==> config.mk <==
export PLATFORM = asap7
export DESIGN_NAME = des_key_sched_ctrl_flat
export DESIGN_NICKNAME = d
export VERILOG_FILES = /design/src/rtl/des_key_sched_ctrl_if.sv /design/src/rtl/des_key_sched_ctrl.sv /design/src/flat_wrapper.sv
export SDC_FILE = /design/constraint.sdc
export NUM_CORES = 1
export LEC_CHECK = 0
export ABC_AREA = 1
export BUFFER_PORTS_ARGS = -buffer_cell BUFx2_ASAP7_75t_R
export CAP_MARGIN = 40
export CORE_UTILIZATION = 25
export CORNER = BC
export DETAILED_ROUTE_END_ITERATION = 16
export PLACE_DENSITY_LB_ADDON = 0.05
export SLEW_MARGIN = 20
export SYNTH_ARGS = -nofsm -noshare
export SYNTH_HDL_FRONTEND = slang
export SYNTH_SLANG_ARGS = --single-unit
export TNS_END_PERCENT = 20
==> constraint.sdc <==
# times in ps, capacitances in fF
create_clock -name clk -period 240 [get_ports clk]
set_input_delay 36 -clock clk [delete_from_list [all_inputs] [get_ports clk]]
set_output_delay 36 -clock clk [all_outputs]
set_load 1 [all_outputs]
==> src/rtl/des_key_sched_ctrl_if.sv <==
// Handshake bundle between key loader / round engine and the DES key-schedule sequencer.
interface des_key_sched_ctrl_if;
  logic        start;
  logic        decrypt;
  logic [55:0] inputKey;
  logic        roundKeyReady;
  logic [47:0] roundKey;
  logic        roundKeyValid;
  logic [3:0]  roundNum;
  logic        busy;
  logic        done;

  modport master (
    output start, decrypt, inputKey, roundKeyReady,
    input  roundKey, roundKeyValid, roundNum, busy, done
  );

  modport slave (
    input  start, decrypt, inputKey, roundKeyReady,
    output roundKey, roundKeyValid, roundNum, busy, done
  );
endinterface

==> src/rtl/des_key_sched_ctrl.sv <==
// Iterative DES key schedule: one 56-bit C/D register rotated per round, PC-2 applied
// combinationally, one round key per valid/ready handshake in encrypt or decrypt order.
module des_key_sched_ctrl #(
  parameter logic [15:0] SHIFT_MAP = 16'h8103
) (
  input  logic                  clk,
  input  logic                  rst,
  des_key_sched_ctrl_if.slave   bus
);

  typedef enum logic {IDLE, EMIT} state_e;

  state_e      state_q, state_d;
  logic [55:0] cd_q, cd_d;
  logic [3:0]  round_q, round_d;
  logic        dec_q, dec_d;
  logic        done_q, done_d;
  logic        last_key;
  logic [3:0]  round_inc;

  // Rotate C and D independently; left moves toward encrypt order, right undoes it.
  function automatic logic [55:0] rot_cd(input logic [55:0] cd, input logic left,
                                         input logic one);
    logic [27:0] c;
    logic [27:0] d;
    c = cd[55:28];
    d = cd[27:0];
    if (left) begin
      if (one) begin
        c = {c[26:0], c[27]};
        d = {d[26:0], d[27]};
      end else begin
        c = {c[25:0], c[27:26]};
        d = {d[25:0], d[27:26]};
      end
    end else begin
      if (one) begin
        c = {c[0], c[27:1]};
        d = {d[0], d[27:1]};
      end else begin
        c = {c[1:0], c[27:2]};
        d = {d[1:0], d[27:2]};
      end
    end
    return {c, d};
  endfunction

  // PC-2: each index is 56 minus the standard table entry (entry 1 is the C/D MSB).
  function automatic logic [47:0] pc2(input logic [55:0] cd);
    return {cd[42], cd[39], cd[45], cd[32], cd[55], cd[51],
            cd[53], cd[28], cd[41], cd[50], cd[35], cd[46],
            cd[33], cd[37], cd[44], cd[52], cd[30], cd[48],
            cd[40], cd[49], cd[29], cd[36], cd[43], cd[54],
            cd[15], cd[4],  cd[25], cd[19], cd[9],  cd[1],
            cd[26], cd[16], cd[5],  cd[11], cd[23], cd[8],
            cd[12], cd[7],  cd[17], cd[0],  cd[22], cd[3],
            cd[10], cd[14], cd[6],  cd[20], cd[27], cd[24]};
  endfunction

  assign round_inc = round_q + 4'd1;
  assign last_key  = dec_q ? (round_q == 4'd0) : (round_q == 4'd15);

  always_comb begin
    // NOTE: every output of this block gets a default first, so no path can infer a latch.
    state_d = state_q;
    cd_d    = cd_q;
    round_d = round_q;
    dec_d   = dec_q;
    done_d  = 1'b0;
    unique case (state_q)
      IDLE: begin
        if (bus.start) begin
          state_d = EMIT;
          dec_d   = bus.decrypt;
          if (bus.decrypt) begin
            // Total rotation over 16 rounds is 28, so CD16 equals CD0.
            cd_d    = bus.inputKey;
            round_d = 4'd15;
          end else begin
            cd_d    = rot_cd(bus.inputKey, 1'b1, 1'b1);
            round_d = 4'd0;
          end
        end
      end
      EMIT: begin
        if (bus.roundKeyReady) begin
          if (last_key) begin
            state_d = IDLE;
            done_d  = 1'b1;
          end else if (!dec_q) begin
            round_d = round_inc;
            cd_d    = rot_cd(cd_q, 1'b1, SHIFT_MAP[round_inc]);
          end else begin
            round_d = round_q - 4'd1;
            cd_d    = rot_cd(cd_q, 1'b0, SHIFT_MAP[round_q]);
          end
        end
      end
      default: state_d = IDLE;
    endcase
  end

  // NOTE: sequential state uses non-blocking assignments so all flops update together.
  always_ff @(posedge clk) begin
    if (rst) begin
      state_q <= IDLE;
      cd_q    <= '0;
      round_q <= '0;
      dec_q   <= 1'b0;
      done_q  <= 1'b0;
    end else begin
      state_q <= state_d;
      cd_q    <= cd_d;
      round_q <= round_d;
      dec_q   <= dec_d;
      done_q  <= done_d;
    end
  end

  assign bus.roundKey      = pc2(cd_q);
  assign bus.roundKeyValid = (state_q == EMIT);
  assign bus.busy          = (state_q == EMIT);
  assign bus.roundNum      = round_q;
  assign bus.done          = done_q;

endmodule
==> src/flat_wrapper.sv <==
// flat-port wrapper written by rule: the top's interface ports become plain ports
module des_key_sched_ctrl_flat 
#(
  parameter logic [15:0] SHIFT_MAP = 16'h8103
)
  (clk, rst, bus_start, bus_decrypt, bus_inputKey, bus_roundKeyReady, bus_roundKey, bus_roundKeyValid, bus_roundNum, bus_busy, bus_done);
  des_key_sched_ctrl_if bus_i ();
  input  logic clk;
  input  logic rst;
  input wire logic [$bits(bus_i.start)-1:0] bus_start;
  input wire logic [$bits(bus_i.decrypt)-1:0] bus_decrypt;
  input wire logic [$bits(bus_i.inputKey)-1:0] bus_inputKey;
  input wire logic [$bits(bus_i.roundKeyReady)-1:0] bus_roundKeyReady;
  output wire logic [$bits(bus_i.roundKey)-1:0] bus_roundKey;
  output wire logic [$bits(bus_i.roundKeyValid)-1:0] bus_roundKeyValid;
  output wire logic [$bits(bus_i.roundNum)-1:0] bus_roundNum;
  output wire logic [$bits(bus_i.busy)-1:0] bus_busy;
  output wire logic [$bits(bus_i.done)-1:0] bus_done;
  assign bus_i.start = bus_start;
  assign bus_i.decrypt = bus_decrypt;
  assign bus_i.inputKey = bus_inputKey;
  assign bus_i.roundKeyReady = bus_roundKeyReady;
  assign bus_roundKey = bus_i.roundKey;
  assign bus_roundKeyValid = bus_i.roundKeyValid;
  assign bus_roundNum = bus_i.roundNum;
  assign bus_busy = bus_i.busy;
  assign bus_done = bus_i.done;
  des_key_sched_ctrl #(.SHIFT_MAP(SHIFT_MAP)) u_core (.clk(clk), .rst(rst), .bus(bus_i));
endmodule
* After elaboration in Yosys (flattened, before gate mapping)
Memory sizes are Yosys's and may differ from the RTL's. A register that Yosys moved wholly into a read port is not among the register bits.
Cells that the tools add are included.
** Word-level totals
- Memories kept :: 2
- Register bits :: 63
- Output and inout port bits :: 55
- Bits in read-only memories :: 32
- Input bits :: 61
** Memories
- (name not given) :: words 16, width 1, rd ports 1, clocked after Yosys merged registers in 0, write ports 0, RTL line des_key_sched_ctrl.sv:92 : cd_d = rot_cd(cd_q, 1'b1, SHIFT_MAP[round_inc]);
- (name not given) :: words 16, width 1, rd ports 1, clocked after Yosys merged registers in 1, write ports 0, RTL line des_key_sched_ctrl.sv:95 : cd_d = rot_cd(cd_q, 1'b0, SHIFT_MAP[round_q]);
** Operators by class
- Eq/ne operators :: 4
- Magnitude comparators :: 2
- Mux-type cells :: 26
- Reductions and logical operators :: 4
- Bitwise operators :: 2
- Add/subtract/negate cells :: 2
** Operators with widths (number)
- 56-bit 2-to-1 mux :: 5
- 28-bit 2-to-1 mux :: 4
- 56-bit case mux with 2 select lines :: 1
- 4-bit 2-to-1 mux :: 7
- 4-bit by 5-bit less-than comparator with 1-bit output (second input constant) :: 2
- 4-bit case mux with 2 select lines :: 1
- 1-bit 2-to-1 mux :: 7
- 2-bit inequality test (second input constant) :: 3
- 4-bit by 1-bit adder with 4-bit output (second input constant) :: 1
- 4-bit == test (second input constant) :: 1
- 4-bit logical NOT :: 1
- 4-bit by 1-bit subtractor with 4-bit output (second input constant) :: 1
- 3-bit AND reduction :: 1
- 3-bit OR reduction :: 1
- 1-bit NOT :: 2
- 1-bit case mux with 2 select lines :: 1
- 2-bit AND reduction :: 1

* Depth between registers and ports, before layout
Gate-level depths: netlist of the first run.
- Depth after elaboration :: 8
- Gate-level depth with buffers :: 12
- Mapped depth without buffers :: 11

* Worst setup path before layout of the first run
No wires, ideal clock.
- Path type :: reg2reg
- Start point :: register u_core.round_q[1] (netlist: u_core.bus.roundNum[1])
- End point :: register u_core.cd_q[15]
- Data required time :: 224.6 ps
- Setup time :: 15.4 ps
- Cell stages (with the launch flop) :: 11
- Path slack :: 32.6 ps
- Buffers on the path :: 3
- Data arrival time :: 192.0 ps
- Path through :: DFFHQNx1 -> BUFx12f -> NOR2x2 -> NAND2x2 -> NOR2x2 -> NOR2x2 -> AOI21x1 -> BUFx6f -> BUFx4f -> AO21x1 -> AOI21x1
** On the way
- Word-level cells in the longest chain between the ends :: 8
- Elaborated cells on any way between the ends :: 13
** RTL lines
- start: declaration :: RTL line des_key_sched_ctrl.sv:15 : logic [3:0] round_q, round_d;
- start signal: assignment :: RTL line des_key_sched_ctrl.sv:114 : round_q <= round_d;
- 4-bit by 1-bit adder with 4-bit output :: RTL line des_key_sched_ctrl.sv:60 : assign round_inc = round_q + 4'd1;
- memory read 16 x 1 bit
- 1-bit 2-to-1 mux (implied by the code) :: RTL line des_key_sched_ctrl.sv:92
- 28-bit 2-to-1 mux :: RTL line des_key_sched_ctrl.sv:29 : if (one) begin
- 56-bit 2-to-1 mux :: RTL line des_key_sched_ctrl.sv:90 : end else if (!dec_q) begin
- 56-bit 2-to-1 mux :: RTL line des_key_sched_ctrl.sv:87 : if (last_key) begin
- 56-bit 2-to-1 mux :: RTL line des_key_sched_ctrl.sv:86 : if (bus.roundKeyReady) begin
- 56-bit case mux with 2 select lines :: RTL line des_key_sched_ctrl.sv:70 : unique case (state_q)
- end signal: assignment :: RTL line des_key_sched_ctrl.sv:107 : cd_q <= '0;
- end signal: assignment :: RTL line des_key_sched_ctrl.sv:113 : cd_q <= cd_d;
- end: declaration :: RTL line des_key_sched_ctrl.sv:14 : logic [55:0] cd_q, cd_d;
Parallel ways exist; a longest one is shown, timed or not. The select of a mux whose other input is x is not followed.
A chain may end at the register's enable or synchronous reset.

* Worst setup path after layout of the first run
- Start point :: register u_core.dec_q
- End point :: register u_core.cd_q[20]
** On the way
- Word-level cells in the longest chain between the ends :: 4
- Elaborated cells on any way between the ends :: 7
** RTL lines
- start: declaration :: RTL line des_key_sched_ctrl.sv:16 : logic dec_q, dec_d;
- start signal: assignment :: RTL line des_key_sched_ctrl.sv:109 : dec_q <= 1'b0;
- start signal: assignment :: RTL line des_key_sched_ctrl.sv:115 : dec_q <= dec_d;
- 56-bit 2-to-1 mux :: RTL line des_key_sched_ctrl.sv:90
- 56-bit 2-to-1 mux :: RTL line des_key_sched_ctrl.sv:87
- 56-bit 2-to-1 mux :: RTL line des_key_sched_ctrl.sv:86
- 56-bit case mux with 2 select lines :: RTL line des_key_sched_ctrl.sv:70
Parallel ways exist; a longest one is shown, timed or not. The select of a mux whose other input is x is not followed.

==> results of run 1 <==
==> report_power, final <==
group	switching (W)	total [W]	internal (W)
clock	0.000166	0.000357	0.000191
sequential	0.0000400	0.000505	0.000465
combinational	0.000520	0.000941	0.000421
==> layer usage <==
metal	vias to the layer above	part of all wire	GRT usage
M1	3219	-	-
M2	4406	0.48	0.185
M3	297	0.44	0.132
M4	80	0.048	0.0169
M5	0	0.030	0.0204
M6	0	0	0
M7	-	0	0
==> final timing paths <==
path / startpoint / depth (start not counted) / endpoint / slack [ps]
setup / recovery: u_core.dec_q / 7 / u_core.cd_q[20] / 14
setup reg to reg: u_core.dec_q / 7 / u_core.cd_q[20] / 14
hold reg to reg: u_core.cd_q[42] / 2 / u_core.cd_q[42] / 49
hold / removal: bus_start / 3 / u_core.bus.busy / 14
==> through the flow <==
| stage | hold WS (ps) | std cells | utilization |
|---|---|---|---|
| CTS | 10.8 | 1139 | 0.272 |
| global placement | 48.5 | 1123 | 0.267 |
| floorplan | 47.2 | 962 | - |
| finish | 14.1 | 1140 | 0.272 |
| detailed placement | 48.5 | 1123 | 0.267 |
| global route | 9.76 | 1140 | 0.272 |
==> Yosys cell counts (all sizes together) <==
cell	n
AOI21	66
INV	129
XOR2	2
NAND3	6
AND2	61
DFFHQN	64
OAI21	120
NOR2	15
AND3	1
AO21	283
OA21	60
NAND2	18
BUF	134
NOR3	3
==> final cells by class <==
cell class / instances / area, um^2
Clock inverter: 1 / 0.0729
Inverter: 129 / 5.72
Clock buffer: 15 / 1.84
Sequential cell: 64 / 18.7
Tap cell: 146 / 4.26
Timing Repair Buffer: 150 / 12.4
Fill cell: 2065 / 285
Multi-Input combinational cell: 635 / 63.7
==> worst max-delay path, stage by stage (launching register included) <==
cell	delay, ps
DFFHQNx2_ASAP7_75t_R	60
INVx2_ASAP7_75t_R	30
NOR2x2_ASAP7_75t_R	19
NOR2x2_ASAP7_75t_R	11
AOI21x1_ASAP7_75t_R	22
BUFx3_ASAP7_75t_R	34
AO21x1_ASAP7_75t_R	24
AOI21x1_ASAP7_75t_R	9
==> sequential cells by signal, indices dropped and copies added (netlist names), named ones only <==
name,cells
u_core.bus.done,1
u_core.bus.busy,1
u_core.dec_q,1
u_core.cd_q,56
u_core.bus.roundNum,4
==> logic make-up after synthesis <==
family / share of synthesized area
flip-flops: 0.188
AND/OR/NAND/NOR: 0.109
buffers and inverters: 0.171
AO/OA/AOI/OAI: 0.529
XOR/XNOR: 0.00323
==> impl_metrics.xml, run 1 <==
<?xml version="1.0" encoding="UTF-8"?>
<metrics>
  <group name="status">
    <metric name="outcome" unit="">completed</metric>
  </group>
  <group name="placed_design">
    <metric name="place.gp.congestion" unit="">0.537</metric>
    <metric name="detailedPlacementHpwl" unit="um">2030</metric>
    <metric name="place_area" unit="um^2">104</metric>
    <metric name="dp_slack" unit="ps">12.6</metric>
    <metric name="place.port_buffers" unit="">115</metric>
  </group>
  <group name="routing">
    <metric name="aggregate_routed_wire_length" unit="um">2870</metric>
    <metric name="drt-wirelength-per-cell" unit="um">2.52</metric>
    <metric name="drt_first_pass_iters" unit="">4</metric>
    <metric name="m4_length" unit="um">137</metric>
    <metric name="route.m3.wl" unit="um">1260</metric>
    <metric name="drcViolationCount" unit="">0</metric>
    <metric name="drt.antenna.violating_nets" unit="">0</metric>
    <metric name="wire_length_the_detailed_router_placed_on_m2" unit="um">1390</metric>
    <metric name="routed-via-count" unit="">8002</metric>
    <metric name="first_iter_violations" unit="">79</metric>
    <metric name="viasPerCell" unit="">7.02</metric>
  </group>
  <group name="synth">
    <metric name="synth.yosys.seq_area_share" unit="">0.188</metric>
    <metric name="avgSynthCellArea" unit="um^2">0.103</metric>
    <metric name="synth_fp_nets" unit="">1023</metric>
    <metric name="synthTopCellsByArea" unit="">AO21x1_ASAP7_75t_R 25%, DFFHQNx1_ASAP7_75t_R 19%, OAI21x1_ASAP7_75t_R 14%</metric>
    <metric name="synth_cells" unit="">962</metric>
    <metric name="post_synth_instance_area" unit="um^2">99.4</metric>
    <metric name="yosys_warn_count" unit="">1</metric>
    <metric name="yosys.cell_types.count" unit="">23</metric>
    <metric name="synth-seq-cells" unit="">64</metric>
    <metric name="yosysTopAreaCellShare" unit="">0.249</metric>
    <metric name="synth_area_leader_cell" unit="">AO21x1_ASAP7_75t_R</metric>
  </group>
  <group name="floorplan">
    <metric name="dieWidth" unit="um">21.9</metric>
    <metric name="core_area" unit="um^2">392</metric>
    <metric name="design.die.area" unit="um^2">481</metric>
    <metric name="dieHeight" unit="um">21.9</metric>
    <metric name="io_pins" unit="">116</metric>
    <metric name="initial_utilization" unit="">0.254</metric>
    <metric name="num_rows" unit="">73</metric>
  </group>
  <group name="worst_setup_path">
    <metric name="worst_setup_path_end_kind" unit="">flip-flop</metric>
    <metric name="criticalPathCategory" unit="">reg2reg</metric>
    <metric name="path_max_fanout" unit="">19</metric>
    <metric name="worstPathRequired" unit="ps">280</metric>
    <metric name="start_kind" unit="">flip-flop</metric>
    <metric name="cp.arrival" unit="ps">266</metric>
  </group>
  <group name="timing">
    <metric name="post-route-min-period" unit="ps">226</metric>
    <metric name="finalClockSkew" unit="ps">3.52</metric>
    <metric name="setup-tns-final" unit="ps">0</metric>
    <metric name="fin_crit_sh" unit="">0.940</metric>
    <metric name="timing.slew.headroom" unit="">0.637</metric>
    <metric name="slew_violations" unit="">0</metric>
    <metric name="final_critical_path_setup_slack" unit="ps">14.4</metric>
    <metric name="fmax" unit="MHz">4430</metric>
    <metric name="finalHoldViolCount" unit="">0</metric>
    <metric name="setup_viol" unit="">0</metric>
    <metric name="worstMarginPinSlew" unit="ps">116</metric>
    <metric name="grt_setup_unrepaired" unit="">no</metric>
  </group>
  <group name="grt">
    <metric name="grt_pass1_vias" unit="">7744</metric>
    <metric name="grt_first_pass_wirelength" unit="um">4360</metric>
    <metric name="grt_max_degree" unit="">64</metric>
    <metric name="groute.usage.overall" unit="">0.0728</metric>
    <metric name="globalRoute.totalOverflow" unit="">0</metric>
  </group>
  <group name="pwr">
    <metric name="pwr_total" unit="W">0.00180</metric>
    <metric name="peakVddDrop" unit="V">0.00275</metric>
    <metric name="power.density_cell_area" unit="nW/um^2">16900</metric>
    <metric name="power_leakage" unit="nW">61.5</metric>
  </group>
  <group name="clocking">
    <metric name="max-clock-path-buffers" unit="">2</metric>
    <metric name="cts_buffers" unit="">9</metric>
    <metric name="clk_transition_reported_paths" unit="ps">17</metric>
    <metric name="cts_post_setup_buffers_inserted" unit="">0</metric>
    <metric name="cts_tree" unit="">done</metric>
    <metric name="postCtsHoldBufs" unit="">0</metric>
    <metric name="cts_repair_resize_count" unit="">0</metric>
    <metric name="cts.root.buffer_cell" unit="">BUFx4_ASAP7_75t_R</metric>
    <metric name="htree_num_levels" unit="">3</metric>
    <metric name="source_to_sink_clock_delay_at_the_later_pin_of_the_worst_skew_pair" unit="ps">50</metric>
    <metric name="cts_num_sinks" unit="">64</metric>
  </group>
  <group name="final_layout">
    <metric name="antenna_cells_inserted" unit="">0</metric>
    <metric name="area_growth_syn_to_layout" unit="%">7.35</metric>
    <metric name="final_common_cell" unit="">AO21x1_ASAP7_75t_R</metric>
    <metric name="final_cell_mix" unit="">282 x AO21x1_ASAP7_75t_R, 125 x INVx1_ASAP7_75t_R, 120 x OAI21x1_ASAP7_75t_R</metric>
    <metric name="postLayoutCellArea" unit="um^2">107</metric>
    <metric name="proportion_of_layout_cells_with_a_drive_suffix_above_1" unit="">0.309</metric>
    <metric name="layout.nets" unit="">1050</metric>
  </group>
  <group name="run">
    <metric name="timing.max_cap.violations" unit="">0</metric>
  </group>
  <group name="min_path">
    <metric name="hp-class" unit="">in2reg</metric>
  </group>
</metrics>
Power figures use the tool's default switching activity.
==> inputs of run 2 (changes only) <==
CAP_MARGIN = default   (was 40)
clock period = 250 ps   (was 240 ps; I/O delays follow)
==> impl_metrics.xml, run 2 (same netlist as run 1, synthesis figures left out) <==
<?xml version="1.0" encoding="UTF-8"?>
<metrics>
  <group name="status">
    <metric name="outcome" unit="">completed</metric>
  </group>
  <group name="clocking">
    <metric name="cts_buffers" unit="">9</metric>
    <metric name="htree_num_levels" unit="">3</metric>
    <metric name="cts_num_sinks" unit="">64</metric>
    <metric name="cts_post_setup_buffers_inserted" unit="">0</metric>
    <metric name="postCtsHoldBufs" unit="">0</metric>
    <metric name="source_to_sink_clock_delay_at_the_later_pin_of_the_worst_skew_pair" unit="ps">49</metric>
    <metric name="clk_transition_reported_paths" unit="ps">18</metric>
    <metric name="cts_repair_resize_count" unit="">0</metric>
    <metric name="cts.root.buffer_cell" unit="">BUFx4_ASAP7_75t_R</metric>
    <metric name="max-clock-path-buffers" unit="">2</metric>
    <metric name="cts_tree" unit="">done</metric>
  </group>
  <group name="grt">
    <metric name="grt_pass1_vias" unit="">7834</metric>
    <metric name="grt_max_degree" unit="">64</metric>
    <metric name="grt_first_pass_wirelength" unit="um">4380</metric>
    <metric name="groute.usage.overall" unit="">0.0727</metric>
    <metric name="globalRoute.totalOverflow" unit="">0</metric>
  </group>
  <group name="final_layout">
    <metric name="ff_latch_area" unit="um^2">18.7</metric>
    <metric name="final_cell_mix" unit="">282 x AO21x1_ASAP7_75t_R, 125 x INVx1_ASAP7_75t_R, 120 x OAI21x1_ASAP7_75t_R</metric>
    <metric name="multiInputGateArea" unit="um^2">63.7</metric>
    <metric name="area_growth_syn_to_layout" unit="%">6.43</metric>
    <metric name="fillCellCount" unit="">2018</metric>
    <metric name="final_common_cell" unit="">AO21x1_ASAP7_75t_R</metric>
    <metric name="layout.nets" unit="">1048</metric>
    <metric name="antenna_cells_inserted" unit="">0</metric>
    <metric name="largest_reg_flops" unit="">56</metric>
    <metric name="proportion_of_layout_cells_with_a_drive_suffix_above_1" unit="">0.307</metric>
    <metric name="registers.top_by_ff_count" unit="">u_core.cd_q</metric>
  </group>
  <group name="routing">
    <metric name="viasPerCell" unit="">6.99</metric>
    <metric name="aggregate_routed_wire_length" unit="um">2860</metric>
    <metric name="first_iter_violations" unit="">100</metric>
    <metric name="routed-via-count" unit="">7958</metric>
    <metric name="drt_first_pass_iters" unit="">3</metric>
    <metric name="drt-wirelength-per-cell" unit="um">2.51</metric>
    <metric name="drt.antenna.violating_nets" unit="">0</metric>
    <metric name="drcViolationCount" unit="">0</metric>
  </group>
  <group name="pwr">
    <metric name="power_leakage" unit="nW">60.4</metric>
    <metric name="peakVddDrop" unit="V">0.00345</metric>
    <metric name="power.density_cell_area" unit="nW/um^2">15900</metric>
  </group>
  <group name="floorplan">
    <metric name="design.die.area" unit="um^2">481</metric>
    <metric name="dieWidth" unit="um">21.9</metric>
    <metric name="num_rows" unit="">73</metric>
    <metric name="dieHeight" unit="um">21.9</metric>
    <metric name="io_pins" unit="">116</metric>
    <metric name="initial_utilization" unit="">0.254</metric>
    <metric name="core_area" unit="um^2">392</metric>
  </group>
  <group name="worst_setup_path">
    <metric name="worst_setup_path_end_kind" unit="">flip-flop</metric>
    <metric name="critical_path.cell_chain" unit="">NAND2x2 &gt; NOR2x2 &gt; AO21x2 &gt; BUFx3 &gt; AO21x1 &gt; AO21x1 &gt; AOI21x1</metric>
    <metric name="path_max_fanout" unit="">23</metric>
    <metric name="slowest_stage" unit="">DFFHQNx1_ASAP7_75t_R</metric>
    <metric name="critical-path-top-cell-by-count" unit="">AO21x1_ASAP7_75t_R</metric>
    <metric name="cp.arrival" unit="ps">274</metric>
    <metric name="criticalPathCategory" unit="">reg2reg</metric>
    <metric name="slowest_delay" unit="ps">60</metric>
    <metric name="worstPathRequired" unit="ps">292</metric>
    <metric name="start_kind" unit="">flip-flop</metric>
  </group>
  <group name="timing">
    <metric name="final_critical_path_setup_slack" unit="ps">18.0</metric>
    <metric name="fmax" unit="MHz">4310</metric>
    <metric name="grt_setup_unrepaired" unit="">no</metric>
    <metric name="timing.slew.headroom" unit="">0.634</metric>
    <metric name="finalHoldViolCount" unit="">0</metric>
    <metric name="setup_viol" unit="">0</metric>
    <metric name="slew_violations" unit="">0</metric>
    <metric name="fin_crit_sh" unit="">0.928</metric>
    <metric name="post-route-min-period" unit="ps">232</metric>
    <metric name="finalClockSkew" unit="ps">2.97</metric>
    <metric name="setup-tns-final" unit="ps">0</metric>
    <metric name="worstMarginPinSlew" unit="ps">117</metric>
  </group>
  <group name="run">
    <metric name="timing.max_cap.violations" unit="">0</metric>
  </group>
  <group name="placed_design">
    <metric name="dp_slack" unit="ps">17.9</metric>
    <metric name="place.gp.congestion" unit="">0.532</metric>
    <metric name="place.port_buffers" unit="">115</metric>
    <metric name="detailedPlacementHpwl" unit="um">2060</metric>
  </group>
  <group name="min_path">
    <metric name="hp-class" unit="">in2reg</metric>
  </group>
</metrics>
run 2: changes by cell type in the layout (fill, tap and decap cells not counted):
cell                 delta
BUFx4f_ASAP7_75t_R      +6
BUFx6f_ASAP7_75t_R      -5
BUFx3_ASAP7_75t_R       +4
BUFx12_ASAP7_75t_R      -3
BUFx2_ASAP7_75t_R       -3
BUFx16f_ASAP7_75t_R     -1
run 2: critical path, delay by kind of cell (launching register included):
family                 cells  cell delay [ps]
AO/OA/AOI/OAI              4               77
flip-flops                 1               60
AND/OR/NAND/NOR            2               43
buffers and inverters      1               30
run 2: worst paths after layout:
kind,from,end,slack [ps],cells past startpoint
max,u_core.bus.roundNum[0],u_core.cd_q[34],18,7
min,bus_start,u_core.bus.busy,15,3
max reg2reg,u_core.bus.roundNum[0],u_core.cd_q[34],18,7
min reg2reg,u_core.cd_q[5],u_core.cd_q[5],49,2
run 2: final cells by class:
type                    count  area share
multi-input cells         635       0.603
flip-flops and latches     64       0.177
repair buffers            148       0.110
inverters                 129      0.0540
well taps                 146      0.0403
clock buffers              15      0.0153
clock inverters             1    0.000689
run 2: per-layer routing:
| layer | track usage | up-vias | wire [um] |
|---|---|---|---|
| M7 | 0 | - | 0 |
| M6 | 0 | 0 | 0 |
| M4 | 0.0200 | 76 | 124 |
| M1 | - | 3215 | - |
| M5 | 0.0164 | 0 | 73 |
| M3 | 0.135 | 235 | 1300 |
| M2 | 0.183 | 4432 | 1370 |
run 2: stage by stage:
| step | cells | total power (W) | hold slack [ps] | area, um^2 | util |
|---|---|---|---|---|---|
| 2_1_floorplan | 962 | 0.00131 | 47.2 | 99.4 | - |
| 3_3_place_gp | 1122 | 0.00140 | 48.5 | 104 | 0.266 |
| 3_5_place_dp | 1122 | 0.00140 | 48.4 | 104 | 0.266 |
| 4_1_cts | 1138 | 0.00171 | 10.9 | 106 | 0.270 |
| 5_1_grt | 1138 | 0.00176 | 9.88 | 106 | 0.270 |
| 6_report | 1138 | 0.00169 | 15.2 | 106 | 0.270 |
run 2: report_power, final:
group          switching (W)  total [W]  leakage [nW]  internal, W
combinational       0.000495   0.000891          48.8     0.000396
clock               0.000163   0.000308          1.26     0.000145
sequential         0.0000407   0.000487          10.3     0.000446
total               0.000699    0.00169          60.4     0.000987
==> inputs of run 3 (changes only) <==
RECOVER_POWER = 25   (was default)
SETUP_SLACK_MARGIN = 50.0   (was default)
==> impl_metrics.xml, run 3 (same netlist as run 1, synthesis figures left out) <==
<?xml version="1.0" encoding="UTF-8"?>
<metrics>
  <group name="status">
    <metric name="outcome" unit="">completed</metric>
  </group>
  <group name="grt">
    <metric name="grt_max_degree" unit="">64</metric>
    <metric name="groute.usage.overall" unit="">0.0751</metric>
    <metric name="grt_first_pass_wirelength" unit="um">4510</metric>
    <metric name="grt_pass1_vias" unit="">7869</metric>
    <metric name="globalRoute.totalOverflow" unit="">0</metric>
  </group>
  <group name="clocking">
    <metric name="htree_num_levels" unit="">3</metric>
    <metric name="cts_buffers" unit="">9</metric>
    <metric name="clk_transition_reported_paths" unit="ps">17</metric>
    <metric name="max-clock-path-buffers" unit="">2</metric>
    <metric name="cts.root.buffer_cell" unit="">BUFx4_ASAP7_75t_R</metric>
    <metric name="cts_num_sinks" unit="">64</metric>
    <metric name="source_to_sink_clock_delay_at_the_later_pin_of_the_worst_skew_pair" unit="ps">48</metric>
    <metric name="cts_tree" unit="">done</metric>
    <metric name="postCtsHoldBufs" unit="">0</metric>
  </group>
  <group name="routing">
    <metric name="drt_first_pass_iters" unit="">2</metric>
    <metric name="aggregate_routed_wire_length" unit="um">3000</metric>
    <metric name="first_iter_violations" unit="">87</metric>
    <metric name="drcViolationCount" unit="">0</metric>
    <metric name="viasPerCell" unit="">7.06</metric>
    <metric name="drt.antenna.violating_nets" unit="">0</metric>
    <metric name="drt-wirelength-per-cell" unit="um">2.59</metric>
    <metric name="routed-via-count" unit="">8191</metric>
  </group>
  <group name="worst_setup_path">
    <metric name="path_max_fanout" unit="">22</metric>
    <metric name="critical-path-top-cell-by-count" unit="">NOR2x2_ASAP7_75t_R</metric>
    <metric name="slowest_stage" unit="">DFFHQNx1_ASAP7_75t_R</metric>
    <metric name="critical_path.cell_chain" unit="">NOR2x2 &gt; NAND2x2 &gt; NOR2x2 &gt; NOR2x2 &gt; AOI21x1 &gt; BUFx6f &gt; BUFx6f &gt; AO21x1 &gt; AOI21x1</metric>
    <metric name="worst_setup_path_end_kind" unit="">flip-flop</metric>
    <metric name="worstReg2RegStart" unit="">u_core.bus.roundNum[1]</metric>
    <metric name="slowest_delay" unit="ps">56</metric>
    <metric name="crit_start" unit="">u_core.bus.roundNum[1]</metric>
    <metric name="cp.arrival" unit="ps">253</metric>
    <metric name="start_kind" unit="">flip-flop</metric>
    <metric name="worstPathRequired" unit="ps">290</metric>
    <metric name="timing.reg2reg.worst_path_depth" unit="">9</metric>
    <metric name="criticalPathCategory" unit="">reg2reg</metric>
    <metric name="setup_slack_on_the_worst_flop_to_flop_path" unit="ps">38</metric>
    <metric name="reg2reg_to" unit="">u_core.cd_q[17]</metric>
  </group>
  <group name="final_layout">
    <metric name="fillCellCount" unit="">2038</metric>
    <metric name="final_cell_mix" unit="">282 x AO21x1_ASAP7_75t_R, 124 x INVx1_ASAP7_75t_R, 120 x OAI21x1_ASAP7_75t_R</metric>
    <metric name="registers.top_by_ff_count" unit="">u_core.cd_q</metric>
    <metric name="final_core_utilization" unit="">0.281</metric>
    <metric name="area_growth_syn_to_layout" unit="%">10.6</metric>
    <metric name="layout.nets" unit="">1070</metric>
    <metric name="largest_reg_flops" unit="">56</metric>
    <metric name="final_common_cell" unit="">AO21x1_ASAP7_75t_R</metric>
    <metric name="proportion_of_layout_cells_with_a_drive_suffix_above_1" unit="">0.324</metric>
    <metric name="antenna_cells_inserted" unit="">0</metric>
  </group>
  <group name="min_path">
    <metric name="hold_start" unit="">bus_start</metric>
    <metric name="number_of_instances_on_the_worst_hold_path" unit="">3</metric>
    <metric name="min_delay_worst_endpoint" unit="">u_core.bus.busy</metric>
    <metric name="hp-class" unit="">in2reg</metric>
  </group>
  <group name="timing">
    <metric name="worstMarginPinSlew" unit="ps">107</metric>
    <metric name="post-route-min-period" unit="ps">212</metric>
    <metric name="fin_crit_sh" unit="">0.848</metric>
    <metric name="timing.slew.headroom" unit="">0.665</metric>
    <metric name="finalClockSkew" unit="ps">3.01</metric>
    <metric name="setup_viol" unit="">0</metric>
    <metric name="grt_setup_unrepaired" unit="">yes</metric>
    <metric name="slew_violations" unit="">0</metric>
    <metric name="setup-tns-final" unit="ps">0</metric>
    <metric name="fmax" unit="MHz">4720</metric>
    <metric name="finalHoldViolCount" unit="">0</metric>
  </group>
  <group name="pwr">
    <metric name="power.density_cell_area" unit="nW/um^2">16600</metric>
    <metric name="peakVddDrop" unit="V">0.00369</metric>
    <metric name="power_leakage" unit="nW">64.8</metric>
  </group>
  <group name="floorplan">
    <metric name="core_area" unit="um^2">392</metric>
    <metric name="dieHeight" unit="um">21.9</metric>
    <metric name="num_rows" unit="">73</metric>
    <metric name="initial_utilization" unit="">0.254</metric>
    <metric name="dieWidth" unit="um">21.9</metric>
    <metric name="design.die.area" unit="um^2">481</metric>
    <metric name="io_pins" unit="">116</metric>
  </group>
  <group name="placed_design">
    <metric name="place.gp.congestion" unit="">0.534</metric>
    <metric name="place.port_buffers" unit="">115</metric>
    <metric name="detailedPlacementHpwl" unit="um">2040</metric>
  </group>
  <group name="run">
    <metric name="timing.max_cap.violations" unit="">0</metric>
  </group>
</metrics>
-- run 3: changes by cell type in the layout (fill, tap and decap cells not counted) --
cell | before | now
BUFx10_ASAP7_75t_R | 0 | 2
BUFx12_ASAP7_75t_R | 0 | 4
BUFx2_ASAP7_75t_R | 115 | 117
BUFx3_ASAP7_75t_R | 26 | 28
NOR2x2_ASAP7_75t_R | 6 | 7
BUFx4f_ASAP7_75t_R | 6 | 5
NOR2x1_ASAP7_75t_R | 9 | 8
BUFx6f_ASAP7_75t_R | 7 | 16
BUFx12f_ASAP7_75t_R | 0 | 5
INVx1_ASAP7_75t_R | 125 | 124
-- run 3: how the worst max path moves through the flow --
| stage | slack [ps] | cells after the start | end |
|---|---|---|---|
| finish | 38 | 9 | u_core.cd_q[17] |
| global placement | 21 | 8 | u_core.cd_q[5] |
| floorplan | 46 | 10 | u_core.cd_q[15] |
| global route | 30 | 9 | u_core.cd_q[49] |
| CTS | 41 | 8 | u_core.cd_q[47] |
| detailed placement | 24 | 8 | u_core.cd_q[11] |
-- run 3: routing by layer --
layer,wire length [um],up-vias,track usage
M1,-,3259,-
M2,1400,4586,0.189
M3,1400,273,0.144
M4,140,73,0.0174
M5,61,0,0.0145
M6,0,0,0
M7,0,-,0
-- run 3: area by class of cell --
type / count / area (um^2) / share of cell area
clock buffer: 16 / 2.11 / 0.0192
multi-input combinational: 635 / 63.8 / 0.580
timing repair buffer: 170 / 15.4 / 0.140
inverter: 129 / 5.74 / 0.0523
sequential: 64 / 18.7 / 0.170
tap: 146 / 4.26 / 0.0387
-- run 3: repair_timing --
action,in CTS,in global routing
resized for setup,34,11
cloned,4,2
pin swaps,8,9
setup buffers,14,3
endpoints found under the setup margin,59,62
-- run 3: worst max-delay path: cells and delay by family, from the launching register on --
kind	cells	cell delay, ps
and+or+nand+nor	4	58
buffers and inverters	2	40
DFF	1	56
AOI/OAI and AO/OA	3	43
-- run 3: stage by stage --
stage / hold slack [ps] / worst slack [ps] / cells / cell area [um^2] / power, W
2_1_floorplan: 47.2 / 46.3 / 962 / 99.5 / 0.00131
3_3_place_gp: 48.5 / 21.3 / 1121 / 104 / 0.00140
3_5_place_dp: 48.4 / 24.2 / 1121 / 104 / 0.00140
4_1_cts: 13.1 / 40.8 / 1155 / 109 / 0.00183
5_1_grt: 10.4 / 29.7 / 1160 / 110 / 0.00190
6_report: 14.0 / 37.9 / 1160 / 110 / 0.00183
-- run 3: where the power goes --
group	leakage, nW	internal (W)	total (W)	switching, W
combinational	52.7	0.000450	0.000971	0.000521
clock	1.77	0.000213	0.000370	0.000157
sequential	10.3	0.000446	0.000485	0.0000387
total	64.8	0.00111	0.00183	0.000717
